--- config.mk ---
export PLATFORM = asap7
export DESIGN_NAME = mulpop_arbiter
export DESIGN_NICKNAME = d
export VERILOG_FILES = /design/src/rtl/mulpop_pkg.sv /design/src/rtl/mulpop_arbiter_rr_arb2.sv /design/src/rtl/mulpop_arbiter.sv
export SDC_FILE = /design/constraint.sdc
export NUM_CORES = 1
export LEC_CHECK = 0
export BUFFER_PORTS_ARGS = -buffer_cell BUFx2_ASAP7_75t_R
export CAP_MARGIN = 0
export CORE_MARGIN = 0.75
export CORE_UTILIZATION = 46
export CORNER = WC
export DETAILED_ROUTE_END_ITERATION = 7
export PLACE_DENSITY_LB_ADDON = 0.05
export SLEW_MARGIN = 20
export SYNTH_ARGS = -nofsm -noshare
export SYNTH_HDL_FRONTEND = slang
export SYNTH_SLANG_ARGS = --single-unit
--- constraint.sdc ---
# times in ps, capacitances in fF
create_clock -name clk -period 450 [get_ports clk]
set_clock_uncertainty 10 [all_clocks]
set_input_delay 67.5 -clock clk [delete_from_list [all_inputs] [get_ports clk]]
set_output_delay 67.5 -clock clk [all_outputs]
set_load 1 [all_outputs]
--- src/rtl/mulpop_pkg.sv ---
// Shared types and constants for the multiply/popcount arbiter slice.
package mulpop_pkg;
  localparam int OPW  = 24;
  localparam int RESW = 32;

  localparam logic [1:0] ST_OK  = 2'b11;
  localparam logic [1:0] ST_OVF = 2'b10;
  localparam logic [1:0] ST_TMO = 2'b00;

  typedef enum logic [1:0] {
    IDLE  = 2'd0,
    ISSUE = 2'd1,
    WAIT  = 2'd2,
    RESP  = 2'd3
  } state_t;
endpackage

--- src/rtl/mulpop_arbiter_rr_arb2.sv ---
// Two-way round-robin arbiter: combinational grant, pointer moves past the winner on accept.
module rr_arb2 (
  input  logic       clk,
  input  logic       n_reset,
  input  logic [1:0] req,
  input  logic       accept,
  output logic [1:0] grant
);
  logic ptr;

  // ptr names the requester that wins a tie.
  always_comb begin
    grant = req;
    if (req == 2'b11) grant = ptr ? 2'b10 : 2'b01;
  end

  always_ff @(posedge clk or negedge n_reset) begin
    if (!n_reset) ptr <= 1'b0;
    else if (accept) ptr <= ~grant[1];
  end
endmodule

--- src/rtl/mulpop_arbiter.sv ---
// Arbitrates two requesters onto the shared multiply/popcount EU, sequences the
// EU start/done handshake under a watchdog and returns the result to the winner.
module mulpop_arbiter
  import mulpop_pkg::*;
#(
  parameter int TIMEOUT = 64
) (
  input  logic              clk,
  input  logic              n_reset,
  input  logic [1:0]        req_valid,
  output logic [1:0]        req_ready,
  input  logic [2*OPW-1:0]  req_a1,
  input  logic [2*OPW-1:0]  req_a2,
  output logic [1:0]        rsp_valid,
  input  logic [1:0]        rsp_ready,
  output logic [RESW-1:0]   rsp_result,
  output logic [5:0]        rsp_ones,
  output logic [1:0]        rsp_status,
  output logic              eu_start,
  output logic [OPW-1:0]    eu_a1,
  output logic [OPW-1:0]    eu_a2,
  input  logic              eu_done,
  input  logic [RESW-1:0]   eu_result,
  input  logic              eu_ovf,
  input  logic [5:0]        eu_ones,
  output logic              busy,
  output logic [15:0]       op_count,
  output state_t            state_dbg
);
  localparam int WDW = $clog2(TIMEOUT + 1);

  state_t         state, state_nx;
  logic [1:0]     grant;
  logic           accept;
  logic           id;
  logic [WDW-1:0] wdog;
  logic           timed_out;
  logic [15:0]    count_q;

  rr_arb2 u_arb (
    .clk     (clk),
    .n_reset (n_reset),
    .req     (req_valid),
    .accept  (accept),
    .grant   (grant)
  );

  // Handshakes: a transfer happens on a rising edge where valid and ready are
  // both high; ready may depend combinationally on valid, never the reverse.
  assign accept    = |(req_valid & req_ready);
  assign timed_out = (wdog == WDW'(TIMEOUT));
  assign busy      = (state != IDLE);
  assign op_count  = count_q;
  assign state_dbg = state;

  always_ff @(posedge clk or negedge n_reset) begin
    if (!n_reset) state <= IDLE;
    else          state <= state_nx;
  end

  always_comb begin
    state_nx  = state;
    req_ready = 2'b00;
    rsp_valid = 2'b00;
    eu_start  = 1'b0;
    case (state)
      IDLE: begin
        req_ready = grant;
        if (|req_valid) state_nx = ISSUE;
      end
      ISSUE: begin
        eu_start = 1'b1;
        state_nx = WAIT;
      end
      WAIT: begin
        if (eu_done || timed_out) state_nx = RESP;
      end
      RESP: begin
        rsp_valid[id] = 1'b1;
        if (rsp_ready[id]) state_nx = IDLE;
      end
      default: state_nx = IDLE;
    endcase
  end

  always_ff @(posedge clk or negedge n_reset) begin
    if (!n_reset) begin
      id         <= 1'b0;
      eu_a1      <= '0;
      eu_a2      <= '0;
      wdog       <= '0;
      rsp_result <= '0;
      rsp_ones   <= '0;
      rsp_status <= ST_TMO;
      count_q    <= '0;
    end else begin
      case (state)
        IDLE: begin
          if (accept) begin
            id    <= grant[1];
            eu_a1 <= grant[1] ? req_a1[2*OPW-1:OPW] : req_a1[OPW-1:0];
            eu_a2 <= grant[1] ? req_a2[2*OPW-1:OPW] : req_a2[OPW-1:0];
          end
        end
        ISSUE: wdog <= '0;
        WAIT: begin
          // A done arriving on the watchdog's last cycle still counts as success.
          if (eu_done) begin
            rsp_result <= eu_result;
            rsp_ones   <= eu_ones;
            rsp_status <= eu_ovf ? ST_OVF : ST_OK;
          end else if (timed_out) begin
            rsp_result <= '0;
            rsp_ones   <= '0;
            rsp_status <= ST_TMO;
          end else begin
            wdog <= wdog + 1'b1;
          end
        end
        RESP: begin
          if (rsp_ready[id]) count_q <= count_q + 1'b1;
        end
        default: ;
      endcase
    end
  end
endmodule

* Yosys cells after proc, flatten, opt, wreduce, memory -nomap -nowiden
Cells that the tools add are included. Widths: inputs -> output; s select.
Word-level totals: register bits 115, bits of input ports 142
Cells by class: $lt $le $gt $ge 2, $add $sub $neg 2, eq/ne operators 10, multiplexer cells 25, bitwise logic cells 2, reductions and logical operators 13
Operators by type and width (number):
- $mux 32 | 2
- $mux 24 | 2
- $mux 2 | 9
- $add 16x1->16 const B | 1
- $mux 7 | 2
- $pmux 7 s2 | 1
- $mux 6 | 2
- $ne 2x2->1 const B | 5
- $pmux 2 s4 | 1
- $add 7x1->7 const B | 1
- $eq 7x7->1 const B | 1
- $eq 2x2->1 const B | 3
- $reduce_and 2->1 | 3
- $reduce_and 3->1 | 2
- $reduce_bool 2->1 | 3
- $mux 1 | 5
- $reduce_or 2->1 | 2
- $and 2x2->2 | 1
- $eq 2x1->1 const B | 1
- $logic_not 2->1 | 1
- $lt 1x2->1 const B | 1
- $demux 1 s1 | 1
- $ge 1x1->1 const B | 1
- $logic_and 1x1->1 | 1
- 2 further kinds | 2

* Logic depth before layout (Yosys ltp)
Gate-level depths: netlist of the first run.
depth in word-level cells 6, gate-level depth with buffers 8, gate-level depth less buffers 5

* Modules after synthesis
Synthesis of the first run repeated with hierarchy kept, for this count alone.
Second synthesis, totals: cells, all modules 634, area, all modules 86.518 µm²
Modules (own cells, without submodules):
- mulpop_arbiter | seq. area each 43.215 µm², cells each 625, instances 1, area an instance 85.497 µm²
- rr_arb2 | seq. area each 0.379 µm², cells each 9, instances 1, area an instance 1.021 µm²

* Least setup slack after synthesis of the first run
OpenSTA, ideal clock, no wires.
path type register to register, from register state[0] (netlist: state_dbg[0]), to register count_q[15] (netlist: op_count[15]), path buffers 2, cell stages (with the launch flop) 7, arrival time 388.9 ps, period minus slack after synthesis 436.1 ps, data required time 402.7 ps, library setup time 37.3 ps, slack 13.9 ps, path through DFFASRHQNx1 -> BUFx6f -> OR4x1 -> OR4x1 -> BUFx6f -> OR5x1 -> XNOR2x1
Between the ends: word-level cells in the longest chain between the ends 2
Ends and longest elaborated chain:
- start: declaration | RTL line mulpop_arbiter.sv:32 | state_t state, state_nx;
- start signal: assignment | RTL line mulpop_arbiter.sv:58 | else state <= state_nx;
- $eq 2x2->1 | RTL line mulpop_arbiter.sv:97 | case (state)
- $reduce_and 2->1 (no line)
- end signal: assignment | RTL line mulpop_arbiter.sv:121 | if (rsp_ready[id]) count_q <= count_q + 1'b1;
- end: declaration | RTL line mulpop_arbiter.sv:38 | logic [15:0] count_q;
Every way passes these cells. A chain may end at the register's enable or synchronous reset.

* Worst setup path after layout of the first run
from register state[1] (netlist: state_dbg[1]), to output req_ready[0]
Between the ends: word-level cells in the longest chain between the ends 2
Ends and longest elaborated chain:
- $logic_not 2->1 | RTL line mulpop_arbiter.sv:66 | case (state)
- $mux 2 | RTL line mulpop_arbiter.sv:66
- end: declaration | RTL line mulpop_arbiter.sv:11 | output logic [1:0] req_ready,
Every way passes these cells.

==> flow_summary.ini, run 1 <==
[floorplanning]
chipHeight_um = 14.9
start_util_pct = 46.9
num_io_pins = 254
die-area_um2 = 223
fp.coreArea_um2 = 177
fp-row-count = 49
die_x_um = 14.9

[global_routing]
overflow = 0
track_usage_pct = 12.4
grt_pass1_vias = 7539
grt_max_degree = 42
grt_pass1_wl_um = 3580

[power]
p_leak_nw = 1270
p_switching_mw = 0.423
p_int_mw = 0.833
power.share.switching_pct = 33.7
power_density_mw_per_mm2 = 9860
seqPwrFrac_pct = 35.5
combinationalPowerShare_pct = 44.6
vdd_drop_max_mv = 3.08
p_clk_share_pct = 20.0

[yosys]
synth-warning-count = 1
syn_inst = 588
synth.avg_cell_area_um2 = 0.141
ys_seq_elements = 115
synth.cell_area_um2 = 83.1
ys_types = 27
yosysSeqAreaShare_pct = 52.4

[worst_setup_path]
worstReg2RegEnd = op_count[6]
crit_fanout = 4
r2r-start = state_dbg[0]
r2r_slack_ps = -1
arrival_ps = 386
start_kind = register
r2r_cells = 6
crit_type = reg -> out
endpoint_kind = primary output
worstPathRequired_ps = 373

[timing]
finalMaxSlewViolations = 0
max_freq_mhz = 2160
finalSetupViolCount = 4
setup_slack_ps = -13.7
grt_setup_unrepaired = true
relSlewSlack_pct = 41.6
worstMarginPinSlew_ps = 187
fin_crit_sh_pct = 103
period_minus_slack_ps = 464
hold_viol_final = 0
holdWs_ps = 8.93

[clock_tree]
cts-buffers-inserted = 17
cts_root_buffer = BUFx4
htreeDepth = 4
cts_max_path_buffers = 2
cts_tree = built
cts_sinks = 115
clk_latency_ps = 121
clk_pin_slew_ps = 21

[final_layout]
final_common_cell = BUFx2
layout_common_cells = BUFx2 (470), INVx1 (118), DFFASRHQNx1 (115), TIEHIx1 (115), AO21x1 (58)
antenna_cells = 0
fin_area_um2 = 127
fillCellCount = 907
final_nets = 1280
drive_gt1_share_pct = 49.0
syn2layout_area_growth_pct = 53.3

[detailed_routing]
routed_wl_um = 2250
wire_per_inst_um = 1.80
ant_nets = 0
drc = 0
drt-initial-drc-count = 218
viasPerCell = 6.21
dr.pass1.iters = 4
num_vias = 7755

[place]
place_area_um2 = 106
globalplace.congestion = 0.589
hpwl_um = 1510
portBuffers = 253

[run]
maxCapViolations = 0

[status]
violations = setup timing
run_status = finished with violations

[min_path]
min_from = req_valid[0]
hold_depth = 4
hp-class = in -> reg
whs_endpoint = u_arb.ptr
Yosys cell counts:
cell           n  area share [%]
BUFx6f         5            0.88
BUFx3          4            0.42
AND3x1        32             3.4
OR4x1          6            0.74
TIEHIx1        1           0.053
OR4x2          2            0.28
AND2x2        10             1.1
OA21x2         4            0.49
DFFASRHQNx1  115              52
OR5x1          1            0.14
AO32x1        41             5.8
BUFx2         67             5.9
OA211x2        2            0.28
OR3x1          9            0.95
AND4x1         2            0.25
INVx1        120             6.3
OAI22x1        1            0.18
AO221x1       23             4.0
XNOR2x2       11             2.1
NAND2x1        6            0.63
OR2x2          3            0.32
OAI21x1        5            0.70
XNOR2x1        3            0.63
AO21x1        58             6.1
AOI21x1        1            0.14
NOR2x1        55             5.8
INVx2          1           0.070
layer usage:
layer / up-vias / wire (um) / GRT usage (%) / part of all wire [%]
M5: 0 / 118 / 4.87 / 5.2
M7: - / 0 / 0 / 0
M3: 696 / 1130 / 25.6 / 50
M4: 161 / 290 / 4.74 / 13
M1: 2886 / - / - / -
M2: 4012 / 717 / 25.6 / 32
M6: 0 / 0 / 0 / 0
state kept, by name, summed over array words and instances (netlist names):
| register | cells |
|---|---|
| rsp_result | 32 |
| eu_a1 | 24 |
| eu_a2 | 24 |
| op_count | 16 |
| wdog | 7 |
| rsp_ones | 6 |
| rsp_status | 2 |
| state_dbg | 2 |
| id | 1 |
| u_arb.ptr | 1 |
power groups by stage:
stage	clock (mW)	sequential [mW]	combinational (mW)
6_report	0.251	0.446	0.560
2_1_floorplan	0	0.444	0.376
3_3_place_gp	0	0.450	0.496
3_5_place_dp	0	0.450	0.504
5_1_grt	0.264	0.452	0.590
4_1_cts	0.254	0.444	0.548
layout make-up:
cell class | count | area [um^2] | share of cell area, %
Multi-Input combinational cell | 275 | 28.5 | 22.4
Clock buffer | 21 | 3.89 | 3.05
Inverter | 121 | 5.38 | 4.22
Timing Repair Buffer | 493 | 37.3 | 29.2
Sequential cell | 115 | 43.6 | 34.2
Clock inverter | 11 | 0.948 | 0.744
Tie cell | 115 | 5.03 | 3.95
Tap cell | 98 | 2.86 | 2.24
cells by family (layout without fill, tap and decap cells):
group | count (synthesis) | count (layout) | share of synthesized area, %
simple gates | 126 | 126 | 13.5
xor+xnor | 14 | 14 | 2.75
flops | 115 | 115 | 52.4
compound gates | 135 | 135 | 17.7
buf+inv | 197 | 646 | 13.6
other cells | 1 | 115 | 0.0526
per-stage QoR:
| step | cells | utilization (%) | TNS, ps | total power [mW] | setup WS, ps |
|---|---|---|---|---|---|
| after floorplan | 702 | - | 0 | 0.820 | 13.9 |
| after global placement | 1006 | 59.8 | 0 | 0.945 | 35.7 |
| after detailed placement | 1006 | 59.8 | 0 | 0.954 | 28.2 |
| after CTS | 1236 | 71.2 | -19.3 | 1.25 | -16.7 |
| after global routing | 1249 | 71.9 | -107 | 1.31 | -26.5 |
| final | 1249 | 71.9 | -27.2 | 1.26 | -13.7 |
worst max path at each step:
stage / endpoint / from / slack, ps
global route: req_ready[0] / state_dbg[1] / -26
floorplan: op_count[15] / state_dbg[0] / 14
detailed placement: wdog[5] / state_dbg[0] / 28
finish: req_ready[0] / state_dbg[1] / -14
CTS: req_ready[0] / state_dbg[1] / -17
global placement: op_count[15] / op_count[1] / 36
repair_timing:
action / CTS / global route
setup buffers: 10 / 3
pin swaps: 4 / 5
hold endpoints to repair: 145 / 9
gates resized for setup: 26 / 12
hold buffers: 187 / 9
setup endpoints to repair: 5 / 44
gates cloned: 2 / 1
worst max-delay path, stage by stage (launching register included):
cell,delay [ps]
DFFASRHQNx1,104
AND2x4,43
OA211x2,62
BUFx12f,31
BUFx6f,24
No activity file was read; power rests on OpenSTA's default activity.
==> run 2: changes to the inputs <==
CORE_UTILIZATION = 29   (was 46)
clock period = 440 ps   (was 450 ps; I/O delays follow)
==> run 2 against run 1 <==
The flow still finishes with violations (setup timing). Sequential share of layout area fell by 0.84 points. Non-clock buffer count rose by 12. Clock power rose by 8%. Clock-buffer cell count rose by 2. Flip-flop and latch count did not move. Worst setup slack got worse by 12 ps. Via count fell by 0.94%. Sequential power rose by 2%. Power rose by 5.1%. Worst hold slack got worse by 4.1 ps. First-iteration DRC count fell by 15%. Critical path type is now reg -> reg. Critical endpoint is now eu_a1[23]. Highest routed layer unchanged.
==> flow_summary.ini, run 2 (synthesis gave the netlist of run 1 again) <==
[floorplanning]
fp.coreArea_um2 = 283
die_x_um = 18.4
num_io_pins = 254
die-area_um2 = 340
fp-row-count = 62
start_util_pct = 29.4
chipHeight_um = 18.4

[final_layout]
layout_common_cells = BUFx2 (472), INVx1 (117), DFFASRHQNx1 (115), TIEHIx1 (115), AO21x1 (58)
antenna_cells = 0
drive_gt1_share_pct = 49.5
final_nets = 1294
largest_reg_flops = 32
reg_top3 = rsp_result x32, eu_a1 x24, eu_a2 x24
syn2layout_area_growth_pct = 57.2
final_common_cell = BUFx2
post-route-util_pct = 46.2
top_register = rsp_result

[worst_setup_path]
r2r-start = state_dbg[0]
crit_type = reg -> reg
worstReg2RegEnd = eu_a1[23]
crit_end = eu_a1[23]
max_stage_delay_ps = 98
arrival_ps = 543
r2r_cells = 8
crit_fanout = 7
cp_cell_sequence = AND2x2 > OA211x2 > BUFx2 > BUFx3 > OR2x6 > BUFx6f > NOR2x1 > AO221x1
r2r_slack_ps = -25
setup.worst_path.start = state_dbg[0]
start_kind = register
endpoint_kind = register
crit_slowest_cell = DFFASRHQNx1
worstPathRequired_ps = 518

[min_path]
hp-class = in -> reg

[status]
violations = setup timing
run_status = finished with violations

[global_routing]
grt_max_degree = 41
overflow = 0
track_usage_pct = 8.25
grt_pass1_wl_um = 3640
grt_pass1_vias = 7524

[clock_tree]
cts_root_buffer = BUFx4
cts-buffers-inserted = 17
clk_pin_slew_ps = 21
htreeDepth = 4
cts_max_path_buffers = 2
clk_latency_ps = 121
cts_sinks = 115
cts_tree = built

[place]
dp_slack_ps = 14.8
hpwl_um = 1570
portBuffers = 253
globalplace.congestion = 0.539

[timing]
fin_crit_sh_pct = 106
period_minus_slack_ps = 465
relSlewSlack_pct = 37.8
grt_setup_unrepaired = true
worstMarginPinSlew_ps = 199
finalSetupViolCount = 47
finalMaxSlewViolations = 0
setup_slack_ps = -25.5
hold_viol_final = 0
max_freq_mhz = 2150

[detailed_routing]
dr.pass1.iters = 4
num_vias = 7682
routed_wl_um = 2360
wire_per_inst_um = 1.83
drc = 0
viasPerCell = 5.96
drt-initial-drc-count = 186
ant_nets = 0

[power]
vdd_drop_max_mv = 2.52
power_density_mw_per_mm2 = 10100
p_leak_nw = 1360

[run]
maxCapViolations = 0
-- run 2: changes by cell type in the layout (fill, tap and decap cells not counted), moves of 2 or more --
| cell | change |
|---|---|
| BUFx4f | +2 |
| INVx6 | +2 |
| BUFx3 | +2 |
| BUFx6f | +2 |
| BUFx4 | +2 |
| INVx3 | -2 |
| BUFx12f | +5 |
| BUFx5 | -2 |
| BUFx10 | +2 |
| BUFx2 | +2 |
-- run 2: power by group --
part	switching, mW	internal (mW)	total [mW]
Sequential	0.0634	0.391	0.455
Combinational	0.267	0.328	0.596
Clock	0.109	0.161	0.270
-- run 2: per-stage QoR --
step	hold slack [ps]	setup TNS [ps]	cells	total power, mW	instance area (um^2)
5_1_grt	0.331	-1362	1289	1.38	131
4_1_cts	1.50	-171	1277	1.30	128
3_3_place_gp	85.3	0	1039	0.982	107
2_1_floorplan	27.8	0	702	0.838	88.1
6_report	4.88	-751	1289	1.32	131
3_5_place_dp	84.1	0	1039	0.985	107
-- run 2: final cells by class --
class / instances / area [um^2]
multi-input combinational: 277 / 28.7
tie: 115 / 5.03
timing repair buffer: 505 / 39.3
tap: 124 / 3.62
sequential: 115 / 43.6
clock inverter: 9 / 0.846
clock buffer: 23 / 4.20
fill: 1489 / 152
inverter: 121 / 5.39
-- run 2: worst min-delay path by stage --
stage / slack (ps) / end / from / cells after the start
2_1_floorplan: 28 / eu_a1[0] / n_reset / 0
3_3_place_gp: 85 / eu_a2[5] / n_reset / 1
3_5_place_dp: 84 / eu_a2[5] / n_reset / 1
4_1_cts: 1 / id / req_valid[1] / 4
5_1_grt: 0.3 / id / req_valid[1] / 4
6_report: 5 / id / req_valid[1] / 4
-- run 2: repair_timing --
item / CTS / global route
endpoints found under the hold margin: 127 / 0
setup endpoints to repair: 7 / 64
gates cloned: 2 / 7
pin swaps: 4 / 2
setup buffers: 12 / 5
hold buffers: 194 / 0
-- run 2: layer usage --
metal	wire length [um]	GRT usage [%]
M7	0	0
M4	217	3.35
M3	1120	16.6
M2	942	18.4
M6	0	0
M5	77	2.14
-- run 2: worst max-delay path, delay by kind of cell, from the launching register on --
family,cells,cell delay (ps)
simple gates,3,118
flops,1,98
buf+inv,3,108
compound gates,2,95
